**src/rtl/alu_arbiter_if.sv**
```systemverilog
// rtl/alu_arbiter_if.sv - requester, shared-ALU and response signal bundle for alu_arbiter
interface alu_arbiter_if;
   logic        req0_valid;
   logic        req0_ready;
   logic [31:0] req0_a;
   logic [31:0] req0_b;
   logic [3:0]  req0_sel;
   logic        req1_valid;
   logic        req1_ready;
   logic [31:0] req1_a;
   logic [31:0] req1_b;
   logic [3:0]  req1_sel;
   logic [31:0] alu_srcA;
   logic [31:0] alu_srcB;
   logic [3:0]  alu_sel;
   logic [31:0] alu_result;
   logic        rsp_valid;
   logic        rsp_ready;
   logic        rsp_id;
   logic [31:0] rsp_result;

   // requesters, shared ALU and response consumer
   modport master (
      output req0_valid, req0_a, req0_b, req0_sel,
      input  req0_ready,
      output req1_valid, req1_a, req1_b, req1_sel,
      input  req1_ready,
      input  alu_srcA, alu_srcB, alu_sel,
      output alu_result,
      input  rsp_valid, rsp_id, rsp_result,
      output rsp_ready
   );

   // the arbiter itself
   modport slave (
      input  req0_valid, req0_a, req0_b, req0_sel,
      output req0_ready,
      input  req1_valid, req1_a, req1_b, req1_sel,
      output req1_ready,
      output alu_srcA, alu_srcB, alu_sel,
      input  alu_result,
      output rsp_valid, rsp_id, rsp_result,
      input  rsp_ready
   );
endinterface

```
**src/rtl/alu_arbiter.sv**
```systemverilog
// rtl/alu_arbiter.sv - two-requester round-robin arbiter in front of a shared combinational ALU; optional stall counters under ALU_ARB_STALL_CNT_EN
module alu_arbiter #(
   parameter int CNT_W = 16
) (
   input  logic             clk,
   input  logic             rst,
   alu_arbiter_if.slave     bus
`ifdef ALU_ARB_STALL_CNT_EN
   ,
   output logic [CNT_W-1:0] stall_cnt0,
   output logic [CNT_W-1:0] stall_cnt1
`endif
);

   if (CNT_W < 4 || CNT_W > 32) begin : g_bad_cnt_w
      $error("alu_arbiter: CNT_W must be within 4..32");
   end

   // operand stage
   logic        op_valid;
   logic [31:0] op_a;
   logic [31:0] op_b;
   logic [3:0]  op_sel;
   logic        op_id;

   // response stage
   logic        rsp_valid_q;
   logic [31:0] rsp_result_q;
   logic        rsp_id_q;

   // 1 means requester 1 was granted most recently, so requester 0 wins the next tie
   logic        last_grant;

   logic        rsp_free;
   logic        op_adv;
   logic        op_accept;
   logic        gnt0;
   logic        gnt1;
   logic        rdy0;
   logic        rdy1;

   // pipeline flow control and grant decision
   always_comb begin
      rsp_free  = !rsp_valid_q || bus.rsp_ready;
      op_adv    = op_valid && rsp_free;
      op_accept = !op_valid || op_adv;
      gnt0      = bus.req0_valid && (!bus.req1_valid || last_grant);
      gnt1      = bus.req1_valid && (!bus.req0_valid || !last_grant);
      rdy0      = gnt0 && op_accept;
      rdy1      = gnt1 && op_accept;
   end

   assign bus.req0_ready = rdy0;
   assign bus.req1_ready = rdy1;
   assign bus.alu_srcA   = op_a;
   assign bus.alu_srcB   = op_b;
   assign bus.alu_sel    = op_sel;
   assign bus.rsp_valid  = rsp_valid_q;
   assign bus.rsp_result = rsp_result_q;
   assign bus.rsp_id     = rsp_id_q;

   // operand stage: load the granted request, or empty out keeping the old operands
   always_ff @(posedge clk or posedge rst) begin
      if (rst) begin
         op_valid <= 1'b0;
         op_a     <= '0;
         op_b     <= '0;
         op_sel   <= '0;
         op_id    <= 1'b0;
      end else if (op_accept) begin
         if (rdy0) begin
            op_valid <= 1'b1;
            op_a     <= bus.req0_a;
            op_b     <= bus.req0_b;
            op_sel   <= bus.req0_sel;
            op_id    <= 1'b0;
         end else if (rdy1) begin
            op_valid <= 1'b1;
            op_a     <= bus.req1_a;
            op_b     <= bus.req1_b;
            op_sel   <= bus.req1_sel;
            op_id    <= 1'b1;
         end else begin
            op_valid <= 1'b0;
         end
      end
   end

   // remember who won the last real handshake
   always_ff @(posedge clk or posedge rst) begin
      if (rst) begin
         last_grant <= 1'b1;
      end else if (rdy0) begin
         last_grant <= 1'b0;
      end else if (rdy1) begin
         last_grant <= 1'b1;
      end
   end

   // response stage: capture the ALU output when the operand stage advances
   always_ff @(posedge clk or posedge rst) begin
      if (rst) begin
         rsp_valid_q  <= 1'b0;
         rsp_result_q <= '0;
         rsp_id_q     <= 1'b0;
      end else if (op_adv) begin
         rsp_valid_q  <= 1'b1;
         rsp_result_q <= bus.alu_result;
         rsp_id_q     <= op_id;
      end else if (bus.rsp_ready) begin
         rsp_valid_q  <= 1'b0;
      end
   end

`ifdef ALU_ARB_STALL_CNT_EN
   // count cycles each requester waits, saturating at all-ones
   always_ff @(posedge clk or posedge rst) begin
      if (rst) begin
         stall_cnt0 <= '0;
         stall_cnt1 <= '0;
      end else begin
         if (bus.req0_valid && !rdy0 && (stall_cnt0 != {CNT_W{1'b1}})) begin
            stall_cnt0 <= stall_cnt0 + 1'b1;
         end
         if (bus.req1_valid && !rdy1 && (stall_cnt1 != {CNT_W{1'b1}})) begin
            stall_cnt1 <= stall_cnt1 + 1'b1;
         end
      end
   end
`endif

endmodule

```
**src/flat_wrapper.sv**
```systemverilog
// flat-port wrapper written by rule: the top's interface ports become plain ports
module alu_arbiter_flat 
#(
   parameter int CNT_W = 16
)
  (clk, rst, bus_req0_valid, bus_req0_a, bus_req0_b, bus_req0_sel, bus_req0_ready, bus_req1_valid, bus_req1_a, bus_req1_b, bus_req1_sel, bus_req1_ready, bus_alu_srcA, bus_alu_srcB, bus_alu_sel, bus_alu_result, bus_rsp_valid, bus_rsp_id, bus_rsp_result, bus_rsp_ready);
  alu_arbiter_if bus_i ();
  input  logic clk;
  input  logic rst;
  input wire logic [$bits(bus_i.req0_valid)-1:0] bus_req0_valid;
  input wire logic [$bits(bus_i.req0_a)-1:0] bus_req0_a;
  input wire logic [$bits(bus_i.req0_b)-1:0] bus_req0_b;
  input wire logic [$bits(bus_i.req0_sel)-1:0] bus_req0_sel;
  output wire logic [$bits(bus_i.req0_ready)-1:0] bus_req0_ready;
  input wire logic [$bits(bus_i.req1_valid)-1:0] bus_req1_valid;
  input wire logic [$bits(bus_i.req1_a)-1:0] bus_req1_a;
  input wire logic [$bits(bus_i.req1_b)-1:0] bus_req1_b;
  input wire logic [$bits(bus_i.req1_sel)-1:0] bus_req1_sel;
  output wire logic [$bits(bus_i.req1_ready)-1:0] bus_req1_ready;
  output wire logic [$bits(bus_i.alu_srcA)-1:0] bus_alu_srcA;
  output wire logic [$bits(bus_i.alu_srcB)-1:0] bus_alu_srcB;
  output wire logic [$bits(bus_i.alu_sel)-1:0] bus_alu_sel;
  input wire logic [$bits(bus_i.alu_result)-1:0] bus_alu_result;
  output wire logic [$bits(bus_i.rsp_valid)-1:0] bus_rsp_valid;
  output wire logic [$bits(bus_i.rsp_id)-1:0] bus_rsp_id;
  output wire logic [$bits(bus_i.rsp_result)-1:0] bus_rsp_result;
  input wire logic [$bits(bus_i.rsp_ready)-1:0] bus_rsp_ready;
  assign bus_i.req0_valid = bus_req0_valid;
  assign bus_i.req0_a = bus_req0_a;
  assign bus_i.req0_b = bus_req0_b;
  assign bus_i.req0_sel = bus_req0_sel;
  assign bus_req0_ready = bus_i.req0_ready;
  assign bus_i.req1_valid = bus_req1_valid;
  assign bus_i.req1_a = bus_req1_a;
  assign bus_i.req1_b = bus_req1_b;
  assign bus_i.req1_sel = bus_req1_sel;
  assign bus_req1_ready = bus_i.req1_ready;
  assign bus_alu_srcA = bus_i.alu_srcA;
  assign bus_alu_srcB = bus_i.alu_srcB;
  assign bus_alu_sel = bus_i.alu_sel;
  assign bus_i.alu_result = bus_alu_result;
  assign bus_rsp_valid = bus_i.rsp_valid;
  assign bus_rsp_id = bus_i.rsp_id;
  assign bus_rsp_result = bus_i.rsp_result;
  assign bus_i.rsp_ready = bus_rsp_ready;
  alu_arbiter #(.CNT_W(CNT_W)) u_core (.clk(clk), .rst(rst), .bus(bus_i));
endmodule
```
**config.mk**
```make
export PLATFORM = ihp-sg13g2
export DESIGN_NAME = alu_arbiter_flat
export DESIGN_NICKNAME = d
export VERILOG_FILES = /design/src/rtl/alu_arbiter_if.sv /design/src/rtl/alu_arbiter.sv /design/src/flat_wrapper.sv
export SDC_FILE = /design/constraint.sdc
export NUM_CORES = 1
export LEC_CHECK = 0
export BUFFER_PORTS_ARGS = -buffer_cell sg13g2_buf_2
export CORE_MARGIN = 30
export CORE_UTILIZATION = 40
export DETAILED_ROUTE_END_ITERATION = 12
export HOLD_SLACK_MARGIN = 0.06
export PLACE_DENSITY_LB_ADDON = 0.05
export SKIP_LAST_GASP = 1
export SYNTH_ARGS = -nofsm -noshare
export SYNTH_HDL_FRONTEND = slang
export SYNTH_SLANG_ARGS = --single-unit
```
**constraint.sdc**
```tcl
create_clock -name clk -period 4.4 [get_ports clk]
set_input_delay 0.66 -clock clk [delete_from_list [all_inputs] [get_ports clk]]
set_output_delay 0.66 -clock clk [all_outputs]
set_load 0.005 [all_outputs]
```
==> flow_results.xml, run 1 <==
<?xml version="1.0" encoding="UTF-8"?>
<metrics>
  <group name="floorplan">
    <metric name="die_h" unit="um">208</metric>
    <metric name="coreArea" unit="sq um">21100</metric>
    <metric name="initial_utilization" unit="">0.413</metric>
    <metric name="floorplan.rows" unit="">38</metric>
    <metric name="die_w" unit="um">208</metric>
    <metric name="die-area" unit="sq um">43100</metric>
    <metric name="top_level_ports" unit="">277</metric>
    <metric name="tap_cells" unit="">0</metric>
  </group>
  <group name="timing">
    <metric name="timing.setup.tns" unit="ns">0</metric>
    <metric name="grt_setup_unrepaired" unit="">no</metric>
    <metric name="final_min_period_over_clock_period" unit="">0.487</metric>
    <metric name="report.final.setup_viol" unit="">0</metric>
    <metric name="clock_skew" unit="ns">0.00363</metric>
    <metric name="fanout_violations" unit="">1</metric>
    <metric name="fmax" unit="MHz">466</metric>
    <metric name="crit_path_time_final" unit="ns">2.14</metric>
    <metric name="drv_slew" unit="">0</metric>
    <metric name="hold_viol_final" unit="">0</metric>
    <metric name="worstMarginPinSlew" unit="ns">0.273</metric>
    <metric name="slew_headroom" unit="">0.891</metric>
    <metric name="hold_slack" unit="ns">0.312</metric>
  </group>
  <group name="clock_tree">
    <metric name="h-tree-depth" unit="">4</metric>
    <metric name="clock_tree_from_tritoncts" unit="">built</metric>
    <metric name="postCtsSetupBuffers" unit="">0</metric>
    <metric name="cts.hold.buffers_added" unit="">0</metric>
    <metric name="tritoncts_num_sinks" unit="">105</metric>
    <metric name="clk_transition_reported_paths" unit="ns">0.03</metric>
    <metric name="cts_repair_resize_count" unit="">0</metric>
    <metric name="clk_root_buffer_cell" unit="">buf_8</metric>
    <metric name="ctsLongestPathBuffers" unit="">2</metric>
    <metric name="cts_inserted_buffers" unit="">17</metric>
    <metric name="clock_latency" unit="ns">0.30</metric>
  </group>
  <group name="logic_synthesis">
    <metric name="syn-mean-instance-area" unit="sq um">28.0</metric>
    <metric name="synth.cell_area" unit="sq um">8710</metric>
    <metric name="synth_cells" unit="">311</metric>
    <metric name="postSynthNetCount" unit="">484</metric>
    <metric name="synth.top_cells.by_area" unit="">dfrbpq_1, mux2_1, buf_8</metric>
    <metric name="synth.lib_cells_used.distinct" unit="">15</metric>
    <metric name="synth_warnings" unit="">1</metric>
    <metric name="synth_largest_area_cell" unit="">dfrbpq_1</metric>
    <metric name="synth.top_cell.area_share" unit="">0.591</metric>
    <metric name="synth_sequential_area_ratio" unit="">0.591</metric>
    <metric name="ys_ff_latch" unit="">105</metric>
  </group>
  <group name="critical_path">
    <metric name="critical_path_peak_fanout" unit="">8</metric>
    <metric name="worst-endpoint-required" unit="ns">4.58</metric>
    <metric name="critical_path.endpoint_type" unit="">flip-flop</metric>
    <metric name="r2r-start" unit="">u_core.op_valid</metric>
    <metric name="critical_path.startpoint" unit="">bus_rsp_ready</metric>
    <metric name="crit_path_max_incr_delay" unit="ns">0.27</metric>
    <metric name="combined_buffer_and_inverter_count_along_the_critical_path" unit="">5</metric>
    <metric name="worst_path_most_repeated_cell" unit="">buf_1</metric>
    <metric name="worstPathCellList" unit="">buf_2 -&gt; nand3b_1 -&gt; nand3_1 -&gt; buf_1 -&gt; buf_1 -&gt; buf_1 -&gt; buf_1 -&gt; mux2_1 -&gt; mux2_1</metric>
    <metric name="worstPathArrival" unit="ns">2.32</metric>
    <metric name="critical_path.top_delay_family" unit="">buffers and inverters</metric>
    <metric name="critical-path-slowest-cell" unit="">buf_1</metric>
    <metric name="cp-start-kind" unit="">input pin</metric>
    <metric name="path_class" unit="">input pin to flip-flop</metric>
  </group>
  <group name="placed_design">
    <metric name="dp_hpwl" unit="mm">21.0</metric>
    <metric name="portBuffers" unit="">276</metric>
    <metric name="place_congestion" unit="">0.624</metric>
  </group>
  <group name="global_routing">
    <metric name="total_global_route_track_usage" unit="">0.0732</metric>
    <metric name="grt_antenna_before_repair" unit="">0</metric>
    <metric name="grt_start_max_net_pins" unit="">17</metric>
    <metric name="gr-total-overflow" unit="">0</metric>
    <metric name="number_of_global_route_vias_before_repair" unit="">3882</metric>
    <metric name="global_route_wire_length_before_repair" unit="mm">32.6</metric>
  </group>
  <group name="route">
    <metric name="drt-pass1-iter-count" unit="">4</metric>
    <metric name="dr_total_vias" unit="">3423</metric>
    <metric name="finalWirelength" unit="mm">24.3</metric>
    <metric name="routed_via_density" unit="">5.43</metric>
    <metric name="initialDrtViolationCount" unit="">140</metric>
    <metric name="wl_per_cell" unit="um">38.6</metric>
    <metric name="detail_route.drc_violations" unit="">0</metric>
    <metric name="drt.antenna.violating_nets" unit="">0</metric>
  </group>
  <group name="layout">
    <metric name="final_net_count" unit="">798</metric>
    <metric name="layout.cells.most_common_list" unit="">buf_2, mux2_1, dfrbpq_1, buf_1, buf_16</metric>
    <metric name="final_common_cell" unit="">buf_2</metric>
    <metric name="area_growth_syn_to_layout" unit="%">36.9</metric>
    <metric name="insertedDiodeCount" unit="">0</metric>
    <metric name="layout-drive-gt1-share" unit="">0.465</metric>
  </group>
  <group name="flow_run">
    <metric name="max_cap_violations" unit="">0</metric>
  </group>
  <group name="pwr">
    <metric name="p_per_area" unit="nW/um^2">254</metric>
    <metric name="irDropWorstVdd" unit="mV">3.25</metric>
    <metric name="total_power" unit="uW">3030</metric>
    <metric name="leakage" unit="uW">0.673</metric>
  </group>
  <group name="outcome">
    <metric name="outcome" unit="">finished with violations</metric>
    <metric name="violations" unit="">fanout limit</metric>
  </group>
  <group name="min_path">
    <metric name="holdCritStartpoint" unit="">u_core.op_valid</metric>
    <metric name="hold_path.class" unit="">flip-flop to flip-flop</metric>
  </group>
</metrics>
per-stage QoR:
stage | cell area, sq um | utilization | setup slack [ns] | cells
floorplan | 8710 | - | 1.73 | 311
global placement | 11100 | 0.528 | 2.00 | 606
detailed placement | 11100 | 0.528 | 1.92 | 606
CTS | 11900 | 0.565 | 2.24 | 630
global route | 11900 | 0.565 | 2.10 | 630
finish | 11900 | 0.565 | 2.26 | 630
flip-flops by register name, indices dropped and copies added, names as in the netlist:
register,flops
u_core.last_grant,1
u_core.bus.alu_srcB,32
u_core.bus.rsp_result,32
u_core.op_id,1
u_core.bus.alu_sel,4
u_core.bus.alu_srcA,32
u_core.bus.rsp_id,1
u_core.op_valid,1
u_core.bus.rsp_valid,1
logic make-up after synthesis:
| logic type | count (synthesis) | synth area share |
|---|---|---|
| muxes | 169 | 0.352 |
| and+or+nand+nor | 9 | 0.00875 |
| buffers and inverters | 24 | 0.0437 |
| DFF | 105 | 0.591 |
| AOI/OAI and AO/OA | 4 | 0.00500 |
where the power goes:
part           switching (uW)  internal [uW]
Combinational             222            352
Sequential               71.4           1570
Clock                     274            549
worst paths after layout:
| kind | endpoint | slack, ns | cells after the start |
|---|---|---|---|
| worst max-delay path | u_core.bus.alu_srcB[1] | 2.26 | 9 |
| worst min-delay path | u_core.bus.rsp_valid | 0.31 | 1 |
| worst max register to register | u_core.bus.alu_srcB[1] | 2.50 | 8 |
| worst min register to register | u_core.bus.rsp_valid | 0.31 | 1 |
| max in group asynchronous | u_core.bus.rsp_result[29] | 2.98 | 5 |
| min in group asynchronous | u_core.bus.alu_srcB[4] | 0.64 | 2 |
per-layer routing:
metal,vias to the layer above,share of wire,global-route usage,routed length (um)
Metal3,22,0.48,0.125,11700
Metal4,0,0.0079,0,192
Metal2,1565,0.51,0.173,12400
Metal1,1836,-,-,-
Metal5,-,0,0,0
final cells by class:
cell class,count,area [sq um]
clock inverter,7,38.1
timing repair buffer,316,2790
inverter,3,16.3
fill,1103,9170
multi-input combinational,182,3190
clock buffer,17,749
sequential,105,5140
cell usage after synthesis, drive strengths merged:
library cell  number
dfrbpq           105
nand3b             1
mux2             169
nand3              1
o21ai              1
buf               21
a21oi              1
a21o               2
nand2              5
nand2b             2
inv                3
worst reg2reg max path, stage by stage, from the launching register on:
cell and delay, ns:
dfrbpq_1 0.19, nand3b_1 0.19, nand3_1 0.10, buf_1 0.21
buf_1 0.27, buf_1 0.23, buf_1 0.26, mux2_1 0.22
mux2_1 0.11
(Power assumes the default switching activity.)
==> inputs of run 2 (changes only) <==
Clock period 4.4 ns to 2.2 ns, I/O delays scaled along.
==> run 2 against run 1 <==
Largest cell class unchanged. Via count rose by 0.76%. Register-to-register slack worse by 1.8 ns. First-iteration DRC count down 34%. The run still ends with fanout limit unresolved. Sequential power grew 100%. Highest routed layer unchanged. Clock skew decreased by 0.00098 ns.
==> flow_results.xml, run 2 (synthesized netlist as in run 1, its figures left out) <==
<?xml version="1.0" encoding="UTF-8"?>
<metrics>
  <group name="outcome">
    <metric name="outcome" unit="">finished with violations</metric>
    <metric name="violations" unit="">fanout limit</metric>
  </group>
  <group name="global_routing">
    <metric name="global_route_wire_length_before_repair" unit="mm">33.4</metric>
    <metric name="grt_antenna_before_repair" unit="">0</metric>
    <metric name="total_global_route_track_usage" unit="">0.0742</metric>
    <metric name="number_of_global_route_vias_before_repair" unit="">3983</metric>
    <metric name="grt_start_max_net_pins" unit="">17</metric>
    <metric name="gr-total-overflow" unit="">0</metric>
  </group>
  <group name="timing">
    <metric name="fanout_violations" unit="">1</metric>
    <metric name="drv_slew" unit="">0</metric>
    <metric name="hold_viol_final" unit="">0</metric>
    <metric name="clock_skew" unit="ns">0.00265</metric>
    <metric name="crit_path_time_final" unit="ns">1.48</metric>
    <metric name="worstMarginPinSlew" unit="ns">0.479</metric>
    <metric name="timing.setup.tns" unit="ns">0</metric>
    <metric name="grt_setup_unrepaired" unit="">no</metric>
    <metric name="final_min_period_over_clock_period" unit="">0.675</metric>
    <metric name="fmax" unit="MHz">674</metric>
    <metric name="slew_headroom" unit="">0.809</metric>
    <metric name="report.final.setup_viol" unit="">0</metric>
  </group>
  <group name="route">
    <metric name="routedLengthmetal2" unit="mm">12.3</metric>
    <metric name="finalWirelength" unit="mm">24.2</metric>
    <metric name="drt.antenna.violating_nets" unit="">0</metric>
    <metric name="drt-pass1-iter-count" unit="">4</metric>
    <metric name="detail_route.drc_violations" unit="">0</metric>
    <metric name="route.metal4.wl" unit="um">238</metric>
    <metric name="dr_total_vias" unit="">3449</metric>
    <metric name="routed_via_density" unit="">5.41</metric>
    <metric name="wl_per_cell" unit="um">38.1</metric>
    <metric name="route.metal3.wl" unit="mm">11.7</metric>
    <metric name="initialDrtViolationCount" unit="">92</metric>
  </group>
  <group name="pwr">
    <metric name="irDropWorstVdd" unit="mV">3.84</metric>
    <metric name="leakage" unit="uW">0.671</metric>
    <metric name="p_per_area" unit="nW/um^2">505</metric>
    <metric name="total_power" unit="uW">6060</metric>
  </group>
  <group name="layout">
    <metric name="final_common_cell" unit="">buf_2</metric>
    <metric name="final_net_count" unit="">805</metric>
    <metric name="area_growth_syn_to_layout" unit="%">37.8</metric>
    <metric name="layout.cells.most_common_list" unit="">buf_2, mux2_1, dfrbpq_1, buf_1, buf_16</metric>
    <metric name="insertedDiodeCount" unit="">0</metric>
    <metric name="layout-drive-gt1-share" unit="">0.474</metric>
  </group>
  <group name="min_path">
    <metric name="hold_path.class" unit="">input pin to flip-flop</metric>
    <metric name="worst_hold_path.endpoint" unit="">u_core.bus.rsp_result[4]</metric>
    <metric name="holdCritStartpoint" unit="">bus_alu_result[4]</metric>
    <metric name="worst_hold_stages" unit="">2</metric>
  </group>
  <group name="critical_path">
    <metric name="endpoint_of_the_most_critical_register_to_register_path" unit="">u_core.bus.alu_srcB[18]</metric>
    <metric name="path_class" unit="">flip-flop to flip-flop</metric>
    <metric name="r2r-start" unit="">u_core.bus.rsp_valid</metric>
    <metric name="critical_path_peak_fanout" unit="">8</metric>
    <metric name="worst-endpoint-required" unit="ns">2.38</metric>
    <metric name="worstPathCellList" unit="">nand3b_1 -&gt; o21ai_1 -&gt; buf_2 -&gt; buf_1 -&gt; mux2_1</metric>
    <metric name="worstRegToRegCells" unit="">5</metric>
    <metric name="crit_path_max_incr_delay" unit="ns">0.28</metric>
    <metric name="worstPathArrival" unit="ns">1.66</metric>
    <metric name="combined_buffer_and_inverter_count_along_the_critical_path" unit="">2</metric>
    <metric name="critical_path.endpoint_type" unit="">flip-flop</metric>
    <metric name="cp-start-kind" unit="">flip-flop</metric>
    <metric name="critical-path-slowest-cell" unit="">o21ai_1</metric>
    <metric name="critical_path.top_delay_family" unit="">buffers and inverters</metric>
    <metric name="ff2ff_setup_slack" unit="ns">0.72</metric>
  </group>
  <group name="clock_tree">
    <metric name="h-tree-depth" unit="">4</metric>
    <metric name="cts.hold.buffers_added" unit="">0</metric>
    <metric name="clock_tree_from_tritoncts" unit="">built</metric>
    <metric name="tritoncts_num_sinks" unit="">105</metric>
    <metric name="clk_root_buffer_cell" unit="">buf_8</metric>
    <metric name="cts_inserted_buffers" unit="">17</metric>
    <metric name="ctsLongestPathBuffers" unit="">2</metric>
    <metric name="postCtsSetupBuffers" unit="">0</metric>
    <metric name="clk_transition_reported_paths" unit="ns">0.03</metric>
    <metric name="cts_repair_resize_count" unit="">0</metric>
    <metric name="clock_latency" unit="ns">0.30</metric>
  </group>
  <group name="floorplan">
    <metric name="initial_utilization" unit="">0.413</metric>
    <metric name="die_w" unit="um">208</metric>
    <metric name="tap_cells" unit="">0</metric>
    <metric name="die_h" unit="um">208</metric>
    <metric name="floorplan.rows" unit="">38</metric>
    <metric name="die-area" unit="sq um">43100</metric>
    <metric name="coreArea" unit="sq um">21100</metric>
    <metric name="top_level_ports" unit="">277</metric>
  </group>
  <group name="placed_design">
    <metric name="place_congestion" unit="">0.627</metric>
    <metric name="dp_hpwl" unit="mm">21.1</metric>
    <metric name="portBuffers" unit="">276</metric>
  </group>
  <group name="flow_run">
    <metric name="max_cap_violations" unit="">0</metric>
  </group>
</metrics>
==> run 2: how the worst max path moves through the flow <==
stage	to	cells after the start	slack (ns)	start
detailed placement	u_core.bus.alu_srcB[3]	6	0.49	bus_rsp_ready
CTS	u_core.bus.alu_srcB[3]	5	0.67	u_core.bus.rsp_valid
global route	u_core.bus.alu_srcB[3]	5	0.54	u_core.bus.rsp_valid
finish	u_core.bus.alu_srcB[18]	5	0.72	u_core.bus.rsp_valid
floorplan	u_core.bus.alu_sel[0]	1	0.74	rst
global placement	u_core.bus.alu_srcB[4]	6	0.54	bus_rsp_ready
==> run 2: worst register-to-register path: stages (launching register included) <==
cell and delay [ns]:
dfrbpq_1 0.20, nand3b_1 0.20, o21ai_1 0.28, buf_2 0.25
buf_1 0.23, mux2_1 0.21
==> run 2: per-layer routing <==
layer   share of wire  track usage  vias up
Metal5              0            0        -
Metal4         0.0098            0        0
Metal3           0.48        0.127       20
Metal2           0.51        0.175     1581
Metal1              -            -     1848
==> run 2: final cells by class <==
class | instances | area, sq um
clock buffers | 17 | 749
clock inverters | 7 | 38.1
multi-input cells | 182 | 3190
fillers | 1092 | 9090
repair buffers | 323 | 2870
inverters | 3 | 18.1
flip-flops and latches | 105 | 5140
==> run 2: through the flow <==
step	utilization	hold slack [ns]	cell area (sq um)	cells	setup WS, ns
3_3_place_gp	0.532	0.277	11200	613	0.540
3_5_place_dp	0.532	0.284	11200	613	0.494
6_report	0.569	0.227	12000	637	0.715
4_1_cts	0.569	0.203	12000	637	0.670
2_1_floorplan	-	0.273	8710	311	0.743
5_1_grt	0.569	0.201	12000	637	0.536
==> run 2: where the power goes <==
part	switching [uW]	total, uW	internal, uW
combinational	434	1150	714
sequential	143	3280	3130
clock	536	1630	1100
total	1110	6060	4940
==> inputs of run 3 (changes only) <==
Clock period 2.2 ns to 1.5 ns, I/O delays scaled along.
==> run 3 against run 2 <==
The run still ends with fanout limit unresolved. Clock power is 48% higher. Register-to-register slack worse by 0.52 ns. Die area did not move. Flip-flop and latch count is the same. Sequential share of layout area fell by 0.19 points. Setup slack lost 0.58 ns. Combinational power increased by 49%. Sequential power grew 46%. Via count is 2.0% lower. Worst hold slack worse by 0.11 ns. Clock skew grew 0.0073 ns. Global-route usage barely moved. Largest cell class unchanged.
==> flow_results.xml, run 3 (synthesized netlist as in run 1, its figures left out) <==
<?xml version="1.0" encoding="UTF-8"?>
<metrics>
  <group name="timing">
    <metric name="clock_skew" unit="ns">0.00992</metric>
    <metric name="timing.setup.tns" unit="ns">0</metric>
    <metric name="final.setup.worst_slack" unit="ns">0.136</metric>
    <metric name="fanout_violations" unit="">1</metric>
    <metric name="drv_slew" unit="">0</metric>
    <metric name="slew_headroom" unit="">0.897</metric>
    <metric name="crit_path_time_final" unit="ns">1.36</metric>
    <metric name="report.final.setup_viol" unit="">0</metric>
    <metric name="final_min_period_over_clock_period" unit="">0.909</metric>
    <metric name="hold_viol_final" unit="">0</metric>
    <metric name="fmax" unit="MHz">733</metric>
    <metric name="worstMarginPinSlew" unit="ns">0.257</metric>
    <metric name="grt_setup_unrepaired" unit="">no</metric>
    <metric name="hold_slack" unit="ns">0.116</metric>
  </group>
  <group name="min_path">
    <metric name="hold_path.class" unit="">input pin to flip-flop</metric>
    <metric name="worst_hold_stages" unit="">2</metric>
  </group>
  <group name="route">
    <metric name="finalWirelength" unit="mm">24.3</metric>
    <metric name="detail_route.drc_violations" unit="">0</metric>
    <metric name="routed_via_density" unit="">5.32</metric>
    <metric name="drt-pass1-iter-count" unit="">4</metric>
    <metric name="initialDrtViolationCount" unit="">157</metric>
    <metric name="wl_per_cell" unit="um">38.3</metric>
    <metric name="drt.antenna.violating_nets" unit="">0</metric>
    <metric name="dr_total_vias" unit="">3381</metric>
  </group>
  <group name="layout">
    <metric name="layout-drive-gt1-share" unit="">0.495</metric>
    <metric name="final_common_cell" unit="">buf_2</metric>
    <metric name="layout.cells.most_common_list" unit="">buf_2, mux2_1, dfrbpq_1, buf_1, buf_16</metric>
    <metric name="area_growth_syn_to_layout" unit="%">38.5</metric>
    <metric name="stdcell_count" unit="">636</metric>
    <metric name="insertedDiodeCount" unit="">0</metric>
    <metric name="final_net_count" unit="">804</metric>
  </group>
  <group name="clock_tree">
    <metric name="cts_inserted_buffers" unit="">17</metric>
    <metric name="clk_root_buffer_cell" unit="">buf_8</metric>
    <metric name="clock_latency" unit="ns">0.30</metric>
    <metric name="postCtsSetupBuffers" unit="">0</metric>
    <metric name="clk_transition_reported_paths" unit="ns">0.03</metric>
    <metric name="h-tree-depth" unit="">4</metric>
    <metric name="tritoncts_num_sinks" unit="">105</metric>
    <metric name="cts.hold.buffers_added" unit="">0</metric>
    <metric name="clock_tree_from_tritoncts" unit="">built</metric>
    <metric name="ctsLongestPathBuffers" unit="">2</metric>
  </group>
  <group name="placed_design">
    <metric name="portBuffers" unit="">276</metric>
    <metric name="setup_ws_pre_cts" unit="ns">0.0828</metric>
    <metric name="dp_hpwl" unit="mm">21.3</metric>
    <metric name="placed_cells" unit="">612</metric>
    <metric name="place_congestion" unit="">0.622</metric>
  </group>
  <group name="floorplan">
    <metric name="tap_cells" unit="">0</metric>
    <metric name="die_h" unit="um">208</metric>
    <metric name="top_level_ports" unit="">277</metric>
    <metric name="initial_utilization" unit="">0.413</metric>
    <metric name="die_w" unit="um">208</metric>
    <metric name="floorplan.rows" unit="">38</metric>
    <metric name="die-area" unit="sq um">43100</metric>
    <metric name="coreArea" unit="sq um">21100</metric>
  </group>
  <group name="critical_path">
    <metric name="crit_path_max_incr_delay" unit="ns">0.20</metric>
    <metric name="worstPathArrival" unit="ns">1.14</metric>
    <metric name="cp_num_cells" unit="">6</metric>
    <metric name="combined_buffer_and_inverter_count_along_the_critical_path" unit="">4</metric>
    <metric name="cp-start-kind" unit="">flip-flop</metric>
    <metric name="critical-path-slowest-cell" unit="">dfrbpq_1</metric>
    <metric name="worstRegToRegCells" unit="">6</metric>
    <metric name="critical_path.endpoint_type" unit="">output pin</metric>
    <metric name="worst-endpoint-required" unit="ns">1.27</metric>
    <metric name="critical_path.top_delay_family" unit="">buffers and inverters</metric>
    <metric name="path_class" unit="">flip-flop to output pin</metric>
    <metric name="worstPathCellList" unit="">nand3b_1 -&gt; nand3_1 -&gt; buf_8 -&gt; buf_4 -&gt; inv_1 -&gt; buf_2</metric>
    <metric name="critical_path_peak_fanout" unit="">8</metric>
  </group>
  <group name="pwr">
    <metric name="irDropWorstVdd" unit="mV">5.98</metric>
    <metric name="sw_frac_of_total" unit="">0.184</metric>
    <metric name="share_comb_of_total_power" unit="">0.191</metric>
    <metric name="power_report.internal_total" unit="uW">7270</metric>
    <metric name="p_per_area" unit="nW/um^2">739</metric>
    <metric name="leakage" unit="uW">0.666</metric>
    <metric name="pwr-share-seq" unit="">0.539</metric>
    <metric name="switchingPower" unit="uW">1640</metric>
    <metric name="clockPowerShare" unit="">0.270</metric>
  </group>
  <group name="global_routing">
    <metric name="number_of_global_route_vias_before_repair" unit="">3891</metric>
    <metric name="gr-total-overflow" unit="">0</metric>
    <metric name="global_route_wire_length_before_repair" unit="mm">33.1</metric>
    <metric name="grt_antenna_before_repair" unit="">0</metric>
    <metric name="total_global_route_track_usage" unit="">0.0741</metric>
    <metric name="grt_start_max_net_pins" unit="">17</metric>
  </group>
  <group name="outcome">
    <metric name="outcome" unit="">finished with violations</metric>
    <metric name="violations" unit="">fanout limit</metric>
  </group>
  <group name="flow_run">
    <metric name="max_cap_violations" unit="">0</metric>
  </group>
</metrics>
==> run 3: cell types whose count changed in the layout (fill, tap and decap cells not counted), sizes merged <==
cell  delta
buf      -1
==> run 3: worst register-to-register path, stage delays in order, from the launching register on <==
cell	delay, ns
dfrbpq_1	0.20
nand3b_1	0.13
buf_1	0.13
o21ai_1	0.09
buf_2	0.18
buf_1	0.24
mux2_1	0.21
==> run 3: through the flow <==
step | utilization | area [sq um] | power (uW)
6_report | 0.572 | 12100 | 8920
3_3_place_gp | 0.534 | 11300 | 6580
2_1_floorplan | - | 8710 | 5700
4_1_cts | 0.571 | 12100 | 9030
5_1_grt | 0.572 | 12100 | 9280
3_5_place_dp | 0.534 | 11300 | 6590
==> run 3: final timing paths <==
path | startpoint | endpoint | slack, ns
worst max-delay path | u_core.bus.rsp_valid | bus_req0_ready | 0.14
worst min-delay path | bus_alu_result[29] | u_core.bus.rsp_result[29] | 0.12
worst max register to register | u_core.bus.rsp_valid | u_core.bus.alu_srcB[24] | 0.20
worst min register to register | u_core.op_valid | u_core.bus.rsp_valid | 0.29
max in group asynchronous | rst | u_core.bus.rsp_result[4] | 0.83
min in group asynchronous | rst | u_core.bus.alu_srcB[21] | 0.20
==> run 3: power by group through the flow <==
stage / clock (uW) / combinational, uW / sequential [uW]
4_1_cts: 2460 / 1760 / 4820
5_1_grt: 2550 / 1870 / 4860
3_5_place_dp: 0 / 1760 / 4830
3_3_place_gp: 0 / 1740 / 4830
2_1_floorplan: 0 / 883 / 4820
6_report: 2410 / 1710 / 4800
==> run 3: what timing repair did <==
item                                   in CTS  in global routing
endpoints found under the hold margin       0                  0
setup endpoints to repair                   0                  1
gates resized for setup                     0                  1
==> run 3: final cells by class <==
cell class                      instances  area [sq um]
Fill cell                            1103          9040
Sequential cell                       105          5140
Multi-Input combinational cell        182          3190
Timing Repair Buffer                  322          2920
Clock buffer                           17           749
Clock inverter                          7          38.1
Inverter                                3          18.1
==> run 3: routing by layer <==
layer / share of wire / global-route usage / vias up / routed length, um
Metal1: - / - / 1846 / -
Metal2: 0.52 / 0.176 / 1521 / 12700
Metal3: 0.47 / 0.125 / 14 / 11500
Metal4: 0.0056 / 0 / 0 / 136
Metal5: 0 / 0 / - / 0
